==> config.mk <==
export PLATFORM = asap7
export DESIGN_NAME = pc_fetch_stage
export DESIGN_NICKNAME = d
export VERILOG_FILES = /design/src/rtl/pc_fetch_stage.sv
export SDC_FILE = /design/constraint.sdc
export NUM_CORES = 1
export LEC_CHECK = 0
export BUFFER_PORTS_ARGS = -buffer_cell BUFx3_ASAP7_75t_R
export CAP_MARGIN = 10
export CELL_PAD_IN_SITES_DETAIL_PLACEMENT = 1
export CELL_PAD_IN_SITES_GLOBAL_PLACEMENT = 1
export CORE_UTILIZATION = 45
export CORNER = BC
export DETAILED_ROUTE_END_ITERATION = 8
export HOLD_SLACK_MARGIN = 12.0
export PLACE_DENSITY_LB_ADDON = 0.3
export REMOVE_ABC_BUFFERS = 1
export SLEW_MARGIN = 20
export SYNTH_ARGS = -nofsm -noshare
export SYNTH_HDL_FRONTEND = slang
export SYNTH_SLANG_ARGS = --single-unit
==> constraint.sdc <==
# times in ps, capacitances in fF
create_clock -name clk -period 585 [get_ports clk]
set_clock_uncertainty 15 [all_clocks]
set_input_delay 0 -clock clk [delete_from_list [all_inputs] [get_ports clk]]
set_output_delay 0 -clock clk [all_outputs]
set_load 2 [all_outputs]
==> src/rtl/pc_fetch_stage.sv <==
// pc_fetch_stage
// Program counter and IF/ID fetch register for a two-stage pipeline.
// The PC drives the instruction memory address directly. The returned
// instruction is latched into the fetch register together with its address.
// The stage also provides:
//   - a reset vector
//   - stall
//   - branch redirect with a one-bubble wrong-path squash
//   - HALT-opcode detection with resume
//   - a saturating count of latched instructions
//
// Ports:
//   clk           rising-edge clock
//   rst_n         asynchronous active-low reset
//   imem_addr     instruction memory address (= pc)
//   imem_rdata    instruction memory read data (combinational from imem_addr)
//   stall         hold pc and fetch register (RUN only)
//   branch_taken  redirect request from execute
//   branch_target redirect address
//   resume        leave HALTED
//   if_valid      fetch register holds a valid instruction
//   if_instr      fetched instruction
//   if_pc         address of if_instr
//   if_pc_plus1   if_pc + 1, wrapping
//   halted        high while halted
//   fetch_count   saturating count of valid instructions latched
module pc_fetch_stage #(
  parameter int                PC_W      = 8,
  parameter int                INSTR_W   = 16,
  parameter int                OPC_W     = 4,
  parameter logic [OPC_W-1:0]  HALT_OPC  = 4'hF,
  parameter logic [PC_W-1:0]   RESET_VEC = '0,
  parameter int                COUNT_W   = 16
) (
  input  logic               clk,
  input  logic               rst_n,
  output logic [PC_W-1:0]    imem_addr,
  input  logic [INSTR_W-1:0] imem_rdata,
  input  logic               stall,
  input  logic               branch_taken,
  input  logic [PC_W-1:0]    branch_target,
  input  logic               resume,
  output logic               if_valid,
  output logic [INSTR_W-1:0] if_instr,
  output logic [PC_W-1:0]    if_pc,
  output logic [PC_W-1:0]    if_pc_plus1,
  output logic               halted,
  output logic [COUNT_W-1:0] fetch_count
);

  localparam logic [0:0] RUN    = 1'b0;
  localparam logic [0:0] HALTED = 1'b1;

  function automatic logic [COUNT_W-1:0] sat_inc(input logic [COUNT_W-1:0] c);
    return (&c) ? c : c + COUNT_W'(1);
  endfunction

  function automatic logic [PC_W-1:0] pc_inc(input logic [PC_W-1:0] p);
    return p + PC_W'(1);
  endfunction

  logic [0:0]         state;
  logic [PC_W-1:0]    pc_p0;
  logic               vld_p1;
  logic [INSTR_W-1:0] instr_p1;
  logic [PC_W-1:0]    pc_p1;
  logic [COUNT_W-1:0] cnt_p1;
  logic [OPC_W-1:0]   opc;

  assign opc = imem_rdata[INSTR_W-1 -: OPC_W];

  // Stage 0 -> 1: PC update and IF/ID fetch register
  always_ff @(posedge clk or negedge rst_n) begin
    if (!rst_n) begin
      state    <= RUN;
      pc_p0    <= RESET_VEC;
      vld_p1   <= 1'b0;
      instr_p1 <= '0;
      pc_p1    <= '0;
      cnt_p1   <= '0;
    end else if (state == HALTED) begin
      vld_p1 <= 1'b0;
      // A branch issued before the HALT was fetched still wins over the halt.
      if (branch_taken) begin
        pc_p0 <= branch_target;
        state <= RUN;
      end else if (resume) begin
        pc_p0 <= pc_inc(pc_p0);
        state <= RUN;
      end
    end else if (branch_taken) begin
      // The instruction currently on imem_rdata is wrong-path: drop it.
      pc_p0  <= branch_target;
      vld_p1 <= 1'b0;
    end else if (!stall) begin
      instr_p1 <= imem_rdata;
      pc_p1    <= pc_p0;
      vld_p1   <= 1'b1;
      cnt_p1   <= sat_inc(cnt_p1);
      // On HALT the pc keeps pointing at the HALT so resume continues after it.
      if (opc == HALT_OPC) state <= HALTED;
      else                 pc_p0 <= pc_inc(pc_p0);
    end
  end

  assign imem_addr   = pc_p0;
  assign if_valid    = vld_p1;
  assign if_instr    = instr_p1;
  assign if_pc       = pc_p1;
  assign if_pc_plus1 = pc_inc(pc_p1);
  assign halted      = (state == HALTED);
  assign fetch_count = cnt_p1;

endmodule

==> flow_metrics.tcl <==
set metrics [dict create \
    synth_most_common_cell "INVx1" \
    cts_resized 0 \
    ff2ff_path_depth 5 \
    yosys_warnings 1 \
    die-height_um 11.3 \
    hold_slack_ps 13.6 \
    slew_violations 0 \
    die_area_sq_um 127 \
    post-place-ws_ps 338 \
    critPathMaxStageDelay_ps 98 \
    synthTopCellsByCount "INVx1 (57), DFFASRHQNx1 (50), AO21x1 (24), AND2x2 (20), OA21x2 (16)" \
    rrSetupSlack_ps 318 \
    post-route-cell-area_sq_um 59.5 \
    postRouteAntennaNets 0 \
    drtIter0Drc 65 \
    cts_root_buffer "BUFx2" \
    clock_latency_ps 44 \
    num_vias 3840 \
    relSlewSlack_pct 35.2 \
    synthTopCellsByArea "DFFASRHQNx1 (49%), INVx1 (6.5%), AO21x1 (5.4%)" \
    status "finished, final reports clean" \
    r2r-end "if_instr[9]" \
    grt_pass1_wl_um 1930 \
    clk_pin_slew_worst_paths_ps 33 \
    grt_overflow 0 \
    synth_seq_cells 50 \
    crit_chain "AND3x1 > AND2x2 > BUFx2 > AO21x1 > BUFx2" \
    gp_congestion 0.510 \
    synth_top_cell_by_area "DFFASRHQNx1" \
    wl_m2_um 443 \
    dp_hpwl_um 654 \
    powerDensity_nw_per_um2 7120 \
    holdBufCountCts 102 \
    grt_max_degree 51 \
    setup_ws_ps 318 \
    core_sq_um 84.8 \
    total_power_uw 424 \
    ctsHtreeMaxLevel 2 \
    crit_required_ps 602 \
    first_pass_iters 4 \
    setup_viol 0 \
    synth-seq-area-share_pct 49.1 \
    synthDistinctLibCells 31 \
    tns_ps 0 \
    pin_count 87 \
    cts_setup_buffers 0 \
    endpoint_kind "flop" \
    diodes 0 \
    clkSinkCount 50 \
    drive_gt1_share_pct 53.4 \
    routed_wl_um 1390 \
    crit_fanout 36 \
    first_global_vias 3580 \
    layout_min_cycle_time_ps 267 \
    max_freq_mhz 3750 \
    synthesis.instances 272 \
    nets 562 \
    power.leakage_nw 30.3 \
    place_area_sq_um 49.4 \
    initial_utilization_pct 45.6 \
    cts_tree "done" \
    cts_buffers 5 \
    die_w_um 11.3 \
    fin_crit_sh_pct 45.6 \
    ys.flop_type "DFFASRHQNx1" \
    synth_area_per_cell_sq_um 0.142 \
    worst_ep_arrival_time_ps 284 \
    maxCapViolCount 0 \
    cts_buffer_depth 2 \
    critPathSlowestCell "AND3x1" \
    drc 0 \
    syn-cell-area_sq_um 38.6 \
    wl_per_cell_um 2.31 \
    crit_type "flop to flop" \
    worst_pin_slew_ps 207 \
    io_buffers 86 \
    wl_m3_um 735 \
    crit_path_start_kind "flop" \
    cp_common_cell "BUFx2" \
    peakVddDrop_uv 2320 \
    hp-class "input port to asynchronous set/reset pin" \
    yosys.area.top_type_share_pct 49.1 \
    gr-usage-all-layers_pct 12.3 \
    rsz0062_at_grt "no" \
    viasPerCell 6.38 \
    area_delta_synth_final_pct 54.1 \
    hold_viol 0 \
    async_reset_ff_share_pct 100 \
    num_rows 34 \
    rr_startpoint "halted" \
    fillers 726 \
    dr_wl_m4_um 153 \
]
[per-layer routing]
metal / GRT usage [%] / up-vias / part of all wire, %
M1: - / 1360 / -
M6: 0 / 0 / 0
M2: 26.0 / 2078 / 32
M4: 3.84 / 60 / 11
M3: 26.8 / 342 / 53
M7: 0 / - / 0
M5: 3.02 / 0 / 4.2
[cells by family after synthesis]
| family | Yosys count | synth area share, % |
|---|---|---|
| AOI/OAI and AO/OA | 65 | 18.2 |
| xor gates and xnor gates | 13 | 5.43 |
| buffers and inverters | 70 | 8.87 |
| DFF | 50 | 49.1 |
| other | 1 | 0.113 |
| and+or+nand+nor | 73 | 18.3 |
[final cells by class]
cell class,instances,area [sq um],area share (%)
sequential,50,19.0,31.8
timing repair buffer,217,17.1,28.7
multi-input combinational,151,16.2,27.2
inverter,58,2.55,4.29
tie,50,2.19,3.67
tap,68,1.98,3.33
clock buffer,7,0.510,0.857
clock inverter,1,0.0729,0.122
[worst max path at each step]
stage / startpoint / to / slack, ps / cells after the start
floorplan: halted / fetch_count[1] / 365 / 3
global placement: branch_taken / fetch_count[1] / 341 / 5
detailed placement: branch_taken / fetch_count[1] / 338 / 5
CTS: halted / if_instr[11] / 327 / 5
global route: halted / if_instr[11] / 313 / 5
finish: halted / if_instr[9] / 318 / 5
[registers in the layout, summed over array words and instances, names as in the netlist]
| signal | flops |
|---|---|
| fetch_count | 16 |
| halted | 1 |
| if_instr | 16 |
| if_pc | 8 |
| if_valid | 1 |
| imem_addr | 8 |
[metrics by stage]
step,cells,utilization (%)
6_report,602,70.2
5_1_grt,602,70.2
4_1_cts,573,67.8
2_1_floorplan,309,-
3_5_place_dp,463,58.3
3_3_place_gp,463,58.3
[critical path, delay by kind of cell (launching register included)]
kind	cells	cell delay, ps
AOI/OAI and AO/OA	1	11
buffers and inverters	2	29
DFF	1	58
and+or+nand+nor	2	131
[report_power, final]
part | internal [mW] | total [mW] | leakage, nW | switching [mW]
registers | 0.139 | 0.167 | 5.83 | 0.0275
clock network | 0.0170 | 0.0591 | 0.353 | 0.0421
logic | 0.109 | 0.198 | 24.1 | 0.0894
total | 0.265 | 0.424 | 30.3 | 0.159
[layout by cell type (no fill, tap or decap)]
cell type    count
INVx3            1
OAI21x1          1
NOR3x1           3
OA21x2          16
AND3x1           2
OA211x2          2
XNOR2x2         11
AO21x1          24
OR4x2            6
INVx2            1
AOI221x1         1
AND2x2          20
OR3x4            1
XOR2x2           1
AOI211x1         1
TIEHIx1         50
NAND2x1         12
DFFASRHQNx1     50
BUFx2          138
OR3x1            9
OR2x2            2
AND5x1           2
XNOR2x1          1
NOR2x1           7
AND4x1           1
AO22x1          11
BUFx3           86
OR4x1            4
AOI21x1          3
OR5x1            4
INVx1           57
AO32x1           3
AOI22x1          3
Note: power is estimated with default switching activity, not from simulation.
